==> config.mk <==
export PLATFORM = ihp-sg13g2
export DESIGN_NAME = axi_burst_master
export DESIGN_NICKNAME = d
export VERILOG_FILES = /design/src/rtl/axi_burst_master.sv
export SDC_FILE = /design/constraint.sdc
export NUM_CORES = 1
export LEC_CHECK = 0
export ABC_AREA = 1
export CAP_MARGIN = 5
export CORE_MARGIN = 20
export CORE_UTILIZATION = 35
export CTS_BUF_LIST = sg13g2_buf_8
export DETAILED_ROUTE_END_ITERATION = 16
export DONT_BUFFER_PORTS = 1
export PLACE_DENSITY = 0.58
export SLEW_MARGIN = 20
export SYNTH_ARGS = -nofsm -noshare
export SYNTH_HDL_FRONTEND = slang
export SYNTH_SLANG_ARGS = --single-unit
==> constraint.sdc <==
create_clock -name clock -period 3 [get_ports clock]
set_input_delay 0 -clock clock [delete_from_list [all_inputs] [get_ports clock]]
set_output_delay 0 -clock clock [all_outputs]
set_load 0.02 [all_outputs]
==> src/rtl/axi_burst_master.sv <==
// Single-outstanding AXI4 burst master: one command becomes one INCR burst
// (write: AW -> W -> B, read: AR -> R) with a one-cycle completion pulse.
module axi_burst_master #(
    parameter logic [3:0]  AXI_ID    = 4'h0,
    parameter logic [31:0] ADDR_MASK = 32'h07FF_FFFF
) (
    input  logic        clock,
    input  logic        resetn,
    input  logic        cmd_valid,
    output logic        cmd_ready,
    input  logic        cmd_write,
    input  logic [31:0] cmd_addr,
    input  logic [7:0]  cmd_len,
    input  logic        wd_valid,
    output logic        wd_ready,
    input  logic [63:0] wd_data,
    input  logic [7:0]  wd_strb,
    output logic        rd_valid,
    input  logic        rd_ready,
    output logic [63:0] rd_data,
    output logic        rd_last,
    output logic        done,
    output logic        done_err,
    output logic        io_axi4_0_aw_valid,
    input  logic        io_axi4_0_aw_ready,
    output logic [3:0]  io_axi4_0_aw_id,
    output logic [31:0] io_axi4_0_aw_addr,
    output logic [7:0]  io_axi4_0_aw_len,
    output logic [2:0]  io_axi4_0_aw_size,
    output logic [1:0]  io_axi4_0_aw_burst,
    output logic        io_axi4_0_aw_lock,
    output logic [3:0]  io_axi4_0_aw_cache,
    output logic [2:0]  io_axi4_0_aw_prot,
    output logic [3:0]  io_axi4_0_aw_qos,
    output logic        io_axi4_0_w_valid,
    input  logic        io_axi4_0_w_ready,
    output logic [63:0] io_axi4_0_w_data,
    output logic [7:0]  io_axi4_0_w_strb,
    output logic        io_axi4_0_w_last,
    input  logic        io_axi4_0_b_valid,
    output logic        io_axi4_0_b_ready,
    input  logic [3:0]  io_axi4_0_b_id,
    input  logic [1:0]  io_axi4_0_b_resp,
    output logic        io_axi4_0_ar_valid,
    input  logic        io_axi4_0_ar_ready,
    output logic [3:0]  io_axi4_0_ar_id,
    output logic [31:0] io_axi4_0_ar_addr,
    output logic [7:0]  io_axi4_0_ar_len,
    output logic [2:0]  io_axi4_0_ar_size,
    output logic [1:0]  io_axi4_0_ar_burst,
    output logic        io_axi4_0_ar_lock,
    output logic [3:0]  io_axi4_0_ar_cache,
    output logic [2:0]  io_axi4_0_ar_prot,
    output logic [3:0]  io_axi4_0_ar_qos,
    input  logic        io_axi4_0_r_valid,
    output logic        io_axi4_0_r_ready,
    input  logic [3:0]  io_axi4_0_r_id,
    input  logic [63:0] io_axi4_0_r_data,
    input  logic [1:0]  io_axi4_0_r_resp,
    input  logic        io_axi4_0_r_last
);

    typedef enum logic [2:0] {
        S_IDLE = 3'd0,
        S_AW   = 3'd1,
        S_W    = 3'd2,
        S_B    = 3'd3,
        S_AR   = 3'd4,
        S_R    = 3'd5
    } state_t;

    state_t      state_q, state_d;
    logic [31:0] addr_q, addr_d;
    logic [7:0]  len_q, len_d;
    logic [7:0]  cnt_q, cnt_d;
    logic        err_q, err_d;
    logic        done_q, done_d;
    logic        rdy_en_q, rdy_en_d;

    function automatic logic [7:0] sat_inc(input logic [7:0] v);
        return (v == 8'hFF) ? v : v + 8'd1;
    endfunction

    // State, command capture, beat counter, error and completion registers
    always_ff @(posedge clock or negedge resetn) begin
        if (!resetn) begin
            state_q  <= S_IDLE;
            addr_q   <= 32'h0000_0000;
            len_q    <= 8'h00;
            cnt_q    <= 8'h00;
            err_q    <= 1'b0;
            done_q   <= 1'b0;
            rdy_en_q <= 1'b0;
        end else begin
            state_q  <= state_d;
            addr_q   <= addr_d;
            len_q    <= len_d;
            cnt_q    <= cnt_d;
            err_q    <= err_d;
            done_q   <= done_d;
            rdy_en_q <= rdy_en_d;
        end
    end

    // Next-state logic; done_d fires on the final handshake so done lands in the first IDLE cycle
    always_comb begin
        state_d  = state_q;
        addr_d   = addr_q;
        len_d    = len_q;
        cnt_d    = cnt_q;
        err_d    = err_q;
        done_d   = 1'b0;
        rdy_en_d = 1'b1;
        case (state_q)
            S_IDLE: begin
                if (cmd_valid && rdy_en_q) begin
                    addr_d  = cmd_addr & ADDR_MASK;
                    len_d   = cmd_len;
                    cnt_d   = 8'h00;
                    err_d   = 1'b0;
                    state_d = cmd_write ? S_AW : S_AR;
                end else begin
                    state_d = S_IDLE;
                end
            end
            S_AW: begin
                if (io_axi4_0_aw_ready) state_d = S_W;
                else                    state_d = S_AW;
            end
            S_W: begin
                if (wd_valid && io_axi4_0_w_ready) begin
                    cnt_d   = sat_inc(cnt_q);
                    state_d = (cnt_q == len_q) ? S_B : S_W;
                end else begin
                    state_d = S_W;
                end
            end
            S_B: begin
                if (io_axi4_0_b_valid) begin
                    state_d = S_IDLE;
                    done_d  = 1'b1;
                    err_d   = err_q | (io_axi4_0_b_resp != 2'b00) | (io_axi4_0_b_id != AXI_ID);
                end else begin
                    state_d = S_B;
                end
            end
            S_AR: begin
                if (io_axi4_0_ar_ready) state_d = S_R;
                else                    state_d = S_AR;
            end
            S_R: begin
                if (io_axi4_0_r_valid && rd_ready) begin
                    cnt_d = sat_inc(cnt_q);
                    err_d = err_q | (io_axi4_0_r_resp != 2'b00) | (io_axi4_0_r_id != AXI_ID)
                          | (io_axi4_0_r_last && (cnt_q != len_q));
                    if (io_axi4_0_r_last) begin
                        state_d = S_IDLE;
                        done_d  = 1'b1;
                    end else begin
                        state_d = S_R;
                    end
                end else begin
                    state_d = S_R;
                end
            end
            default: state_d = S_IDLE;
        endcase
    end

    // rdy_en_q keeps cmd_ready low until the first edge after reset release
    assign cmd_ready = (state_q == S_IDLE) && rdy_en_q;
    assign done      = done_q;
    assign done_err  = done_q & err_q;

    assign io_axi4_0_aw_valid = (state_q == S_AW);
    assign io_axi4_0_aw_id    = AXI_ID;
    assign io_axi4_0_aw_addr  = addr_q;
    assign io_axi4_0_aw_len   = len_q;
    assign io_axi4_0_aw_size  = 3'd3;
    assign io_axi4_0_aw_burst = 2'b01;
    assign io_axi4_0_aw_lock  = 1'b0;
    assign io_axi4_0_aw_cache = 4'h3;
    assign io_axi4_0_aw_prot  = 3'h0;
    assign io_axi4_0_aw_qos   = 4'h0;

    assign io_axi4_0_ar_valid = (state_q == S_AR);
    assign io_axi4_0_ar_id    = AXI_ID;
    assign io_axi4_0_ar_addr  = addr_q;
    assign io_axi4_0_ar_len   = len_q;
    assign io_axi4_0_ar_size  = 3'd3;
    assign io_axi4_0_ar_burst = 2'b01;
    assign io_axi4_0_ar_lock  = 1'b0;
    assign io_axi4_0_ar_cache = 4'h3;
    assign io_axi4_0_ar_prot  = 3'h0;
    assign io_axi4_0_ar_qos   = 4'h0;

    assign io_axi4_0_w_valid = (state_q == S_W) && wd_valid;
    assign wd_ready          = (state_q == S_W) && io_axi4_0_w_ready;
    assign io_axi4_0_w_data  = wd_data;
    assign io_axi4_0_w_strb  = wd_strb;
    assign io_axi4_0_w_last  = (cnt_q == len_q);

    assign io_axi4_0_b_ready = (state_q == S_B);

    assign rd_valid          = (state_q == S_R) && io_axi4_0_r_valid;
    assign io_axi4_0_r_ready = (state_q == S_R) && rd_ready;
    assign rd_data           = io_axi4_0_r_data;
    assign rd_last           = io_axi4_0_r_last;

endmodule

=== After elaboration in Yosys (flattened, before gate mapping) ===
Cells that the tools add are included.
Widths: inputs -> output; s select.

* Register bits after elaboration: 49
* Input port bits: 200
* Output and inout bits: 270
* Logic and storage cells: 68

* $add $sub $neg: 1
* Equality and inequality tests: 12
* Multiplexer cells: 23
* Bitwise operators: 6
* Reductions and logical operators: 19

{| class="wikitable"
|+ Operators with widths
! kind !! number
|-
| $mux 8 || 4
|-
| $pmux 8 s3 || 1
|-
| $pmux 3 s6 || 1
|-
| $mux 3 || 4
|-
| $logic_and 1x1->1 || 9
|-
| $mux 1 || 9
|-
| $add 8x1->8 const B || 1
|-
| $eq 8x8->1 || 1
|-
| $eq 8x8->1 const B || 1
|-
| $ne 2x2->1 const B || 4
|-
| $ne 8x8->1 || 1
|-
| $reduce_and 4->1 || 2
|-
| $reduce_bool 4->1 || 2
|-
| $eq 3x2->1 const B || 2
|-
| $eq 3x3->1 const B || 2
|-
| $reduce_bool 3->1 || 2
|-
| $or 1x1->1 || 5
|-
| $mux 2 || 2
|-
| $reduce_bool 2->1 || 2
|-
| $eq 3x1->1 const B || 1
|-
| $logic_not 3->1 || 1
|-
| $pmux 1 s3 || 1
|-
| $pmux 1 s2 || 1
|-
| $reduce_and 2->1 || 1
|-
| $and 1x1->1 || 1
|}

=== Depth between registers and ports, before layout ===
Gate-level depths: netlist of run 1.

* Word-level depth: 6
* Mapped depth: 10
* Depth with buffers taken out: 9

=== Worst setup path before layout of run 1 ===
No wires, ideal clock.

* Path type: register -> register
* Start: reg state_q[1]
* End: reg err_q
* Setup time: 0.122 ns
* Arrival time: 0.983 ns
* Data required time: 2.878 ns
* Path slack: 1.894 ns
* Cell stages (with the launch flop): 8
* Path buffers: 0
* Clock period less this slack: 1.106 ns
* Cell sequence: dfrbpq_1 > inv_2 > nor3_1 > nor3_1 > nor2_1 > nand2_1 > nor2_1 > a21oi_1

* Longest elaborated chain between the ends: 3
* Elaborated cells between the ends (all ways): 9
* Classes of those cells: eq/ne: 5; mux: 1; reduce/logical: 3

{| class="wikitable"
|+ RTL lines
! element !! line !! text
|-
| start, declared || 72 || <nowiki>state_t state_q, state_d;</nowiki>
|-
| start signal, assigned || 95 || <nowiki>state_q <= state_d;</nowiki>
|-
| $eq 3x2->1 * || - ||
|-
| named net io_axi4_0_b_ready || 41 || <nowiki>output logic io_axi4_0_b_ready,</nowiki>
|-
| $ne 2x2->1 (no line) or $reduce_bool 3->1 (tied branches) || - ||
|-
| $reduce_and 4->1 (no line) || - ||
|-
| end signal, assigned || 99 || <nowiki>err_q <= err_d;</nowiki>
|-
| end, declared || 76 || <nowiki>logic err_q, err_d;</nowiki>
|}

The timed path passes the listed nets; every way through them passes the cells marked *.
A chain may end at the register's enable or synchronous reset.

=== Final worst setup path of run 1 ===
* Start: reg state_q[0]
* End: reg addr_q[1], in the netlist io_axi4_0_ar_addr[1]

* Longest elaborated chain between the ends: 2

{| class="wikitable"
|+ RTL lines
! element !! line !! text
|-
| $logic_not 3->1 || 114 || <nowiki>case (state_q)</nowiki>
|-
| $reduce_and 2->1 (no line) || - ||
|-
| end signal, assigned || 96 || <nowiki>addr_q <= addr_d;</nowiki>
|-
| end, declared || 73 || <nowiki>logic [31:0] addr_q, addr_d;</nowiki>
|}

No other way between the ends.

==> impl_metrics.py, run 1 <==
metrics = {
    "run_status": {
        "outcome": "completed",
    },
    "logic_synthesis": {
        "synth.mux.area_fraction_pct": 10.9,
        "postSynthRegisterBits": 49,
        "synth-xor-area-share_pct": 2.48,
        "yosys_warnings": 1,
        "synth-compound-area-share_pct": 3.63,
        "synth-simple-area-share_pct": 11.0,
        "netlist.area_leader.share_pct": 41.1,
        "syn_area_per_cell_um2": 13.5,
        "synthCells": 434,
        "synth.cell_area_um2": 5840,
        "yosysSeqAreaShare_pct": 41.1,
        "synth_largest_area_cell": "sg13g2_dfrbpq_1",
        "post_synth_num_cell_types": 28,
        "combinational_family_with_the_most_area_after_synthesis": "buffers and inverters",
        "synth_top_cells_by_area": "sg13g2_dfrbpq_1, sg13g2_buf_1, sg13g2_mux2_1",
    },
    "critical_path": {
        "critPathMaxStageDelay_ps": 240,
        "startpoint_type": "flop",
        "path_max_fanout": 8,
        "timing.critical_path.mode_cell": "sg13g2_buf_1",
        "worst-path-buf-inv": 3,
        "critical_path.cell_chain": "nor3_2 -> nand2_1 -> buf_1 -> buf_1 -> buf_1 -> mux2_1",
        "setup_crit_start": "state_q[0]",
        "worst-endpoint-arrival_ps": 1510,
        "critical_path.reg2reg.startpoint": "state_q[0]",
        "crit_path_top_delay_cell": "sg13g2_dfrbpq_1",
        "critical_path_class": "flop to flop",
        "worst_path_dominant_cell_family": "buffers and inverters",
        "end_kind": "flop",
        "critPathRequiredTime_ps": 3050,
    },
    "pwr": {
        "p_leak_nw": 692,
        "irDropWorstVdd_mv": 2.01,
        "pwr_density_cell_nw_per_um2": 487,
    },
    "grt": {
        "metal2_usage_pct": 14.0,
        "metal3_usage_pct": 8.93,
        "global_route.usage.metal4_pct": 0.416,
        "grt_pass1_vias": 2017,
        "grt_start_max_net_pins": 50,
        "overflow_after_grt": 0,
        "grt_first_pass_wirelength_um": 17100,
        "grt_usage_pct": 5.68,
        "antenna_found_initial": 0,
        "global_route.peak_usage_layer": "Metal2",
    },
    "drt": {
        "route.detailed.drc": 0,
        "avgRoutedWirePerCell_um": 39.2,
        "drt.antenna.violating_nets": 0,
        "detailroute.via_count": 1870,
        "detailed_router_iteration_count_before_antenna_repair": 4,
        "drt_iter0_markers": 67,
        "wirelength_um": 12700,
        "route.detailed.vias_per_inst": 5.75,
    },
    "clocking": {
        "cts-root-to-sink-buffers": 2,
        "clk-insertion-delay-late_ps": 170,
        "cts_num_sinks": 49,
        "clock-root-buffer": "sg13g2_buf_8",
        "cts_tree": "done",
        "numCtsBuffers": 9,
        "clkSlewWorstSetupHoldPaths_ps": 30,
        "cts.hold.buffers_added": 39,
        "cts.repair_timing.setup_buffer_count": 0,
        "ctsResizeCount": 0,
        "ctsHtreeMaxLevel": 3,
    },
    "finish": {
        "fraction_of_layout_instances_using_a_drive_strength_above_1_pct": 9.54,
        "layout.cells.non_filler": 325,
        "flow.area_growth_from_synthesis_pct": -5.59,
        "diodes": 0,
        "num-nets-final": 520,
    },
    "placed_design": {
        "placed_cells": 262,
        "routabilityCongestion": 0.565,
        "place.port_buffers": 0,
        "place_hpwl_um": 9910,
    },
    "timing": {
        "timing.final.crit_period_ps": 1460,
        "finalClockSkew_ps": 3.19,
        "grt_setup_unrepaired": "no",
        "setup_viol": 0,
        "fanout_violations": 0,
        "max_slew_margin_pct": 78.9,
        "worstMarginPinSlew_ps": 529,
        "hold_viol_final": 0,
        "layout_worst_path_cycle_share_pct": 48.7,
        "setup_tns_ps": 0,
        "final.hold.worst_slack_ps": 0.0143,
        "fmax_ghz": 0.684,
        "drv_slew": 0,
    },
    "flow_run": {
        "max_cap_violations": 0,
    },
    "min_path": {
        "hold_start": "wd_data[57]",
        "hp-class": "input pin to primary output",
    },
    "floorplan": {
        "die_width_um": 169,
        "placeableCoreArea_um2": 16000,
        "io-pin-count": 470,
        "dieHeight_um": 169,
        "die_area_um2": 28600,
        "initial_core_util_pct": 36.4,
        "tapCellCount": 0,
        "rows": 33,
    },
}
## Yosys cell counts (all sizes together)
library cell,instances
nand2,32
tielo,1
inv,17
a221oi,1
nand2b,4
nand3b,2
buf,229
nor4,2
tiehi,1
dfrbpq,49
nor2b,8
a21oi,7
xnor2,9
nor2,10
o21ai,13
nor3,10
mux2,35
and2,2
xor2,1
a22oi,1
## cells in the final DEF (no fill, tap or decap)
cell type and n:
sg13g2_nor3_2 4, sg13g2_nor4_1 2, sg13g2_o21ai_1 13, sg13g2_nor2b_1 6
sg13g2_nand2_2 10, sg13g2_tielo 42, sg13g2_a221oi_1 1, sg13g2_nor2_1 10
sg13g2_dfrbpq_1 49, sg13g2_nand2b_1 4, sg13g2_and2_1 2, sg13g2_nand3b_1 2
sg13g2_tiehi 11, sg13g2_dlygate4sd3_1 39, sg13g2_buf_1 14, sg13g2_inv_2 3
sg13g2_a21oi_2 1, sg13g2_mux2_1 35, sg13g2_a21oi_1 6, sg13g2_nor3_1 6
sg13g2_nor2b_2 2, sg13g2_a22oi_1 1, sg13g2_inv_1 19, sg13g2_xnor2_1 9
sg13g2_xor2_1 1, sg13g2_inv_4 2, sg13g2_nand2_1 22, sg13g2_buf_8 9
## where the power goes
| part | total (mW) | internal [mW] | switching (mW) |
|---|---|---|---|
| Combinational | 0.543 | 0.276 | 0.267 |
| Sequential | 1.75 | 1.26 | 0.486 |
| Clock | 0.394 | 0.228 | 0.166 |
## through the flow
stage                     instance area (um^2)  util (%)  setup WS (ps)  total power [mW]
after detailed placement                  4570      28.5           1550              2.27
after CTS                                 5460      34.0           1390              2.72
after global placement                    4570      28.5           1590              2.26
after global routing                      5520      34.4           1410              2.83
after floorplan                           6210         -           1890              2.32
final                                     5520      34.4           1540              2.69
## kinds of logic after synthesis
group | count (synthesis)
xor gates and xnor gates | 10
other | 2
muxes | 35
and+or+nand+nor | 70
AOI/OAI and AO/OA | 22
DFF | 49
buffers and inverters | 246
## registers in the layout, summed over array words and instances, names as in the netlist
register           flops
io_axi4_0_ar_len       8
done                   1
cnt_q                  8
io_axi4_0_ar_addr     27
state_q                3
err_q                  1
rdy_en_q               1
## routing by layer
metal	wire length, um	vias to the layer above
Metal1	-	911
Metal2	6870	921
Metal3	5690	38
Metal4	181	0
Metal5	0	-
## path summary, 6_finish.rpt
path	to	depth (start not counted)	slack, ps
worst min-delay path	io_axi4_0_w_data[57]	0	0.01
worst max register to register	io_axi4_0_ar_addr[1]	6	1540
worst min register to register	cnt_q[7]	2	310
max in group asynchronous	cnt_q[6]	4	1990
worst max-delay path	io_axi4_0_ar_addr[1]	6	1540
min in group asynchronous	io_axi4_0_ar_addr[3]	3	670
## cell type report
type	count	area, um^2
Tie cell	53	385
Fill cell	1025	10500
Inverter	17	109
Clock buffer	9	212
Multi-Input combinational cell	137	1630
Timing Repair Buffer	53	738
Clock inverter	7	38.1
Sequential cell	49	2400
Note: power is estimated with default switching activity, not from simulation.
==> run 2: changes to the inputs <==
ABC_AREA = 0   (was 1)
PLACE_DENSITY = 0.6   (was 0.58)
clock period = 1.3 ns   (was 3 ns; I/O delays follow)
==> impl_metrics.py, run 2 <==
metrics = {
    "clocking": {
        "clock-root-buffer": "sg13g2_buf_8",
        "clk-insertion-delay-late_ps": 170,
        "cts_num_sinks": 49,
        "cts_tree": "done",
        "ctsHtreeMaxLevel": 3,
        "cts.repair_timing.setup_buffer_count": 0,
        "clkSlewWorstSetupHoldPaths_ps": 30,
        "cts-root-to-sink-buffers": 2,
        "numCtsBuffers": 9,
    },
    "min_path": {
        "hp-class": "input pin to primary output",
        "min_path_cells": 0,
        "hold_start": "wd_data[37]",
        "min_to": "io_axi4_0_w_data[37]",
    },
    "grt": {
        "grt_first_pass_wirelength_um": 19600,
        "grt_usage_pct": 6.46,
        "grt_start_max_net_pins": 50,
        "overflow_after_grt": 0,
        "grt_pass1_vias": 2299,
        "antenna_found_initial": 0,
    },
    "pwr": {
        "pwr_density_cell_nw_per_um2": 1110,
        "fin_total_pwr_mw": 6.33,
        "p_leak_nw": 686,
        "irDropWorstVdd_mv": 15.1,
    },
    "logic_synthesis": {
        "postSynthRegisterBits": 49,
        "synth_ff_type": "sg13g2_dfrbpq_1",
        "synth_largest_area_cell": "sg13g2_dfrbpq_1",
        "netlist.area_leader.share_pct": 41.1,
        "synth_top_cells_by_area": "sg13g2_dfrbpq_1, sg13g2_buf_1, sg13g2_mux2_1",
        "synth.cell_area_um2": 5840,
        "synthMostInstantiatedCell": "sg13g2_buf_1",
        "syn_area_per_cell_um2": 13.6,
        "yosysSeqAreaShare_pct": 41.1,
        "yosys_warnings": 1,
        "post_synth_num_cell_types": 28,
        "synth_common_cells": "sg13g2_buf_1, sg13g2_dfrbpq_1, sg13g2_mux2_1",
        "synthCells": 428,
    },
    "drt": {
        "drt.antenna.violating_nets": 0,
        "route.detailed.drc": 0,
        "avgRoutedWirePerCell_um": 42.6,
        "wirelength_um": 14200,
        "detailroute.via_count": 2104,
        "route.detailed.vias_per_inst": 6.32,
        "drt_iter0_markers": 122,
        "detailed_router_iteration_count_before_antenna_repair": 4,
    },
    "floorplan": {
        "rows": 33,
        "initial_core_util_pct": 36.4,
        "die_area_um2": 28600,
        "tapCellCount": 0,
        "io-pin-count": 470,
        "placeableCoreArea_um2": 16000,
        "dieHeight_um": 169,
        "die_width_um": 169,
    },
    "timing": {
        "timing.final.crit_period_ps": 1190,
        "hold_viol_final": 0,
        "grt_setup_unrepaired": "no",
        "worstMarginPinSlew_ps": 395,
        "layout_worst_path_cycle_share_pct": 91.5,
        "drv_slew": 0,
        "setup_tns_ps": 0,
        "fanout_violations": 1,
        "setup_viol": 0,
        "max_slew_margin_pct": 84.2,
        "finalClockSkew_ps": 3.26,
        "fmax_ghz": 0.841,
        "setup_ws_ps": 110,
        "final.hold.worst_slack_ps": 0.0164,
    },
    "critical_path": {
        "crit_path_top_delay_cell": "sg13g2_dfrbpq_1",
        "startpoint_type": "flop",
        "critical_path_class": "flop to flop",
        "worst-endpoint-arrival_ps": 1250,
        "critical_path.reg2reg.startpoint": "state_q[2]",
        "worst-path-buf-inv": 2,
        "critical_path.cell_chain": "nand2b_1 -> o21ai_1 -> buf_1 -> buf_1 -> nand2_1 -> o21ai_1 -> a21o_1",
        "end_kind": "flop",
        "path_max_fanout": 8,
        "r2r_cells": 7,
        "critPathMaxStageDelay_ps": 240,
        "r2r-end": "cnt_q[3]",
        "worst_path_dominant_cell_family": "compound AO/OA/AOI/OAI gates",
        "critPathRequiredTime_ps": 1360,
        "reg2reg_slack_ps": 110,
    },
    "placed_design": {
        "routabilityCongestion": 0.585,
        "place.port_buffers": 0,
        "place_hpwl_um": 10700,
        "post-place-ws_ps": 112,
    },
    "finish": {
        "diodes": 0,
        "flow.area_growth_from_synthesis_pct": -2.74,
        "num-nets-final": 528,
        "fraction_of_layout_instances_using_a_drive_strength_above_1_pct": 5.11,
        "largest_register_ff_count": 27,
        "fill_cells": 1007,
        "final_cell_mix": "sg13g2_dfrbpq_1, sg13g2_tielo, sg13g2_dlygate4sd3_1",
        "final_common_cell": "sg13g2_dfrbpq_1",
    },
    "flow_run": {
        "max_cap_violations": 0,
    },
    "run_status": {
        "violations": "fanout limit",
        "outcome": "complete, but fails checks",
    },
}
## run 2: cell types whose count changed in the layout (fill, tap and decap cells not counted), sizes merged, moves of 8 or more
cell	previous run	this run
xnor2	9	0
and2	2	11
nand2	32	9
inv	24	16
buf	23	40
## run 2: layer usage
| metal | wire length (um) | share of wire (%) | track usage [%] |
|---|---|---|---|
| Metal2 | 7100 | 50 | 14.7 |
| Metal3 | 6320 | 45 | 10.2 |
| Metal4 | 746 | 5.3 | 1.63 |
| Metal5 | 1 | 0.0071 | 0 |
## run 2: repair_timing
item,in CTS,in global routing
setup endpoints to repair,0,5
hold buffers,40,1
resized for setup,0,1
endpoints found under the hold margin,89,49
## run 2: how the worst max path moves through the flow
stage	start	to	slack, ps	depth (start not counted)
6_report	state_q[2]	cnt_q[3]	110	7
5_1_grt	state_q[2]	cnt_q[0]	10	6
4_1_cts	state_q[0]	io_axi4_0_ar_addr[25]	100	4
3_5_place_dp	state_q[0]	io_axi4_0_ar_addr[25]	110	4
3_3_place_gp	state_q[2]	io_axi4_0_ar_addr[12]	140	4
2_1_floorplan	cnt_q[1]	cnt_q[5]	120	5
## run 2: cell type report
type	count	area, um^2	area share, %
clock buffers	9	212	3.74
clock inverters	7	38.1	0.671
inverters	9	49.0	0.863
multi-input cells	135	1670	29.4
flip-flops and latches	49	2400	42.3
tie cells	53	385	6.78
repair buffers	71	924	16.3
## run 2: stage by stage
stage,instances,util [%],area (um^2)
2_1_floorplan,479,-,6210
3_3_place_gp,276,29.5,4730
3_5_place_dp,276,29.5,4730
4_1_cts,332,35.1,5630
5_1_grt,333,35.4,5680
6_report,333,35.4,5680
## run 2: power breakdown
part           switching [mW]  internal [mW]
clock network           0.400          0.526
registers               0.861           2.93
logic                   0.858          0.751
total                    2.12           4.21
## run 2: cells by family (layout without fill, tap and decap cells)
kind of cell | count (synthesis) | after routing | share of synthesized area, %
flops | 49 | 49 | 41.1
xor+xnor | 8 | 8 | 1.99
buf+inv | 242 | 96 | 30.0
simple gates | 67 | 67 | 11.1
mux | 36 | 36 | 11.2
compound gates | 24 | 24 | 4.32
other cells | 2 | 53 | 0.249
==> run 3: changes to the inputs <==
BUFFER_PORTS_ARGS = -buffer_cell sg13g2_buf_4   (was not set)
CORE_UTILIZATION = 32   (was 35)
DONT_BUFFER_PORTS = not set   (was 1)
PLACE_DENSITY = 0.88   (was 0.6)
==> impl_metrics.py, run 3 (synthesized netlist as in run 2, its figures left out) <==
metrics = {
    "flow_run": {
        "max_cap_violations": 0,
    },
    "finish": {
        "num-nets-final": 621,
        "multi_input_area_um2": 1670,
        "fill_cells": 1107,
        "diodes": 0,
        "fraction_of_layout_instances_using_a_drive_strength_above_1_pct": 37.6,
        "largest_register_ff_count": 27,
        "fin_area_um2": 7040,
        "final_cell_mix": "sg13g2_buf_4, sg13g2_dfrbpq_1, sg13g2_tielo",
        "combined_flip_flop_and_latch_cell_area_um2": 2400,
        "flow.area_growth_from_synthesis_pct": 20.6,
        "final_common_cell": "sg13g2_buf_4",
        "layout.core_utilization_pct": 39.4,
    },
    "clocking": {
        "cts_num_sinks": 49,
        "clock-root-buffer": "sg13g2_buf_8",
        "cts_tree": "done",
        "ctsHtreeMaxLevel": 3,
        "numCtsBuffers": 9,
        "clkSlewWorstSetupHoldPaths_ps": 30,
        "clk-insertion-delay-late_ps": 170,
        "cts-root-to-sink-buffers": 2,
    },
    "timing": {
        "timing.final.crit_period_ps": 1210,
        "hold_viol_final": 0,
        "fmax_ghz": 0.823,
        "layout_worst_path_cycle_share_pct": 93.4,
        "worstMarginPinSlew_ps": 245,
        "max_slew_margin_pct": 90.2,
        "setup_ws_ps": 85.6,
        "grt_setup_unrepaired": "no",
        "drv_slew": 0,
        "final.hold.worst_slack_ps": 0.0154,
        "setup_viol": 0,
        "fanout_violations": 0,
        "finalClockSkew_ps": 2.74,
    },
    "grt": {
        "grt_usage_pct": 6.66,
        "antenna_found_initial": 0,
        "grt_first_pass_wirelength_um": 21900,
        "grt_pass1_vias": 2569,
        "grt_start_max_net_pins": 9,
        "overflow_after_grt": 0,
    },
    "pwr": {
        "pwr_density_cell_nw_per_um2": 1090,
        "irDropWorstVdd_mv": 8.48,
        "fin_total_pwr_mw": 7.64,
        "p_leak_nw": 732,
    },
    "critical_path": {
        "critPathMaxStageDelay_ps": 230,
        "critPathRequiredTime_ps": 1360,
        "critical_path_class": "flop to flop",
        "startpoint_type": "flop",
        "path_max_fanout": 6,
        "worst-endpoint-arrival_ps": 1270,
        "end_kind": "flop",
        "crit_path_top_delay_cell": "sg13g2_dfrbpq_1",
        "critical_path.cell_chain": "and4_1 -> and3_2 -> nand4_1 -> buf_4 -> nand2_2 -> mux2_1",
    },
    "placed_design": {
        "place_area_um2": 6720,
        "place.port_buffers": 140,
        "routabilityCongestion": 0.590,
        "place_hpwl_um": 13700,
        "post-place-ws_ps": -40.1,
    },
    "floorplan": {
        "tapCellCount": 0,
        "rows": 35,
        "die_width_um": 175,
        "initial_core_util_pct": 32.7,
        "dieHeight_um": 175,
        "placeableCoreArea_um2": 17800,
        "io-pin-count": 470,
        "die_area_um2": 30600,
    },
    "drt": {
        "wirelength_um": 15900,
        "detailed_router_iteration_count_before_antenna_repair": 4,
        "drt.antenna.violating_nets": 0,
        "avgRoutedWirePerCell_um": 37.4,
        "route.detailed.vias_per_inst": 5.70,
        "route.detailed.drc": 0,
        "detailroute.via_count": 2427,
        "drt_iter0_markers": 125,
    },
    "min_path": {
        "hp-class": "input pin to primary output",
    },
    "run_status": {
        "outcome": "completed",
    },
}
==> run 3: changes by cell type in the layout (fill, tap and decap cells not counted), sizes merged <==
cell	previous run	this run
dlygate4sd3	40	3
buf	40	170
==> run 3: where the power goes <==
part	switching [mW]	internal, mW
clock	0.390	0.526
combinational	1.60	1.77
sequential	0.415	2.93
total	2.40	5.23
==> run 3: cell type report <==
type                    count  share of cell area (%)
clock buffers               9                    3.02
clock inverters             7                   0.541
inverters                   9                   0.722
multi-input cells         135                    23.8
flip-flops and latches     49                    34.1
tie cells                  53                    5.47
repair buffers            164                    32.3
==> run 3: per-stage QoR <==
stage,instances,TNS (ps)
after floorplan,479,0
after global placement,406,0
after detailed placement,406,-78.0
after global routing,426,0
final,426,0
after CTS,425,0
==> run 3: path summary, 6_finish.rpt <==
check,from,to,slack [ps],cells after the start
setup / recovery,cnt_q[3],cnt_q[0],90,6
hold / removal,wd_data[24],io_axi4_0_w_data[24],0.02,0
max in group asynchronous,resetn,io_axi4_0_ar_addr[14],760,3
setup reg to reg,cnt_q[3],cnt_q[0],90,6
min in group asynchronous,resetn,io_axi4_0_ar_len[5],20,1
hold reg to reg,err_q,err_q,330,2
==> run 3: critical path, delay by kind of cell (launching register included) <==
family,cells,cell delay (ps)
buffers and inverters,1,130
flip-flops,1,230
multiplexers,1,160
AND/OR/NAND/NOR,4,590
==> run 3: repair_timing <==
action | CTS | global route
pin swaps | 1 | 1
resized for setup | 0 | 4
setup buffers | 1 | 0
endpoints found under the hold margin | 2 | 1
hold buffers | 2 | 1
endpoints found under the setup margin | 5 | 4
==> run 3: per-layer routing <==
metal | track usage [%] | up-vias | wire length [um]
Metal5 | 0 | - | 0
Metal4 | 0.369 | 0 | 416
Metal3 | 11.6 | 69 | 7700
Metal2 | 15.1 | 1212 | 7820
Metal1 | - | 1146 | -
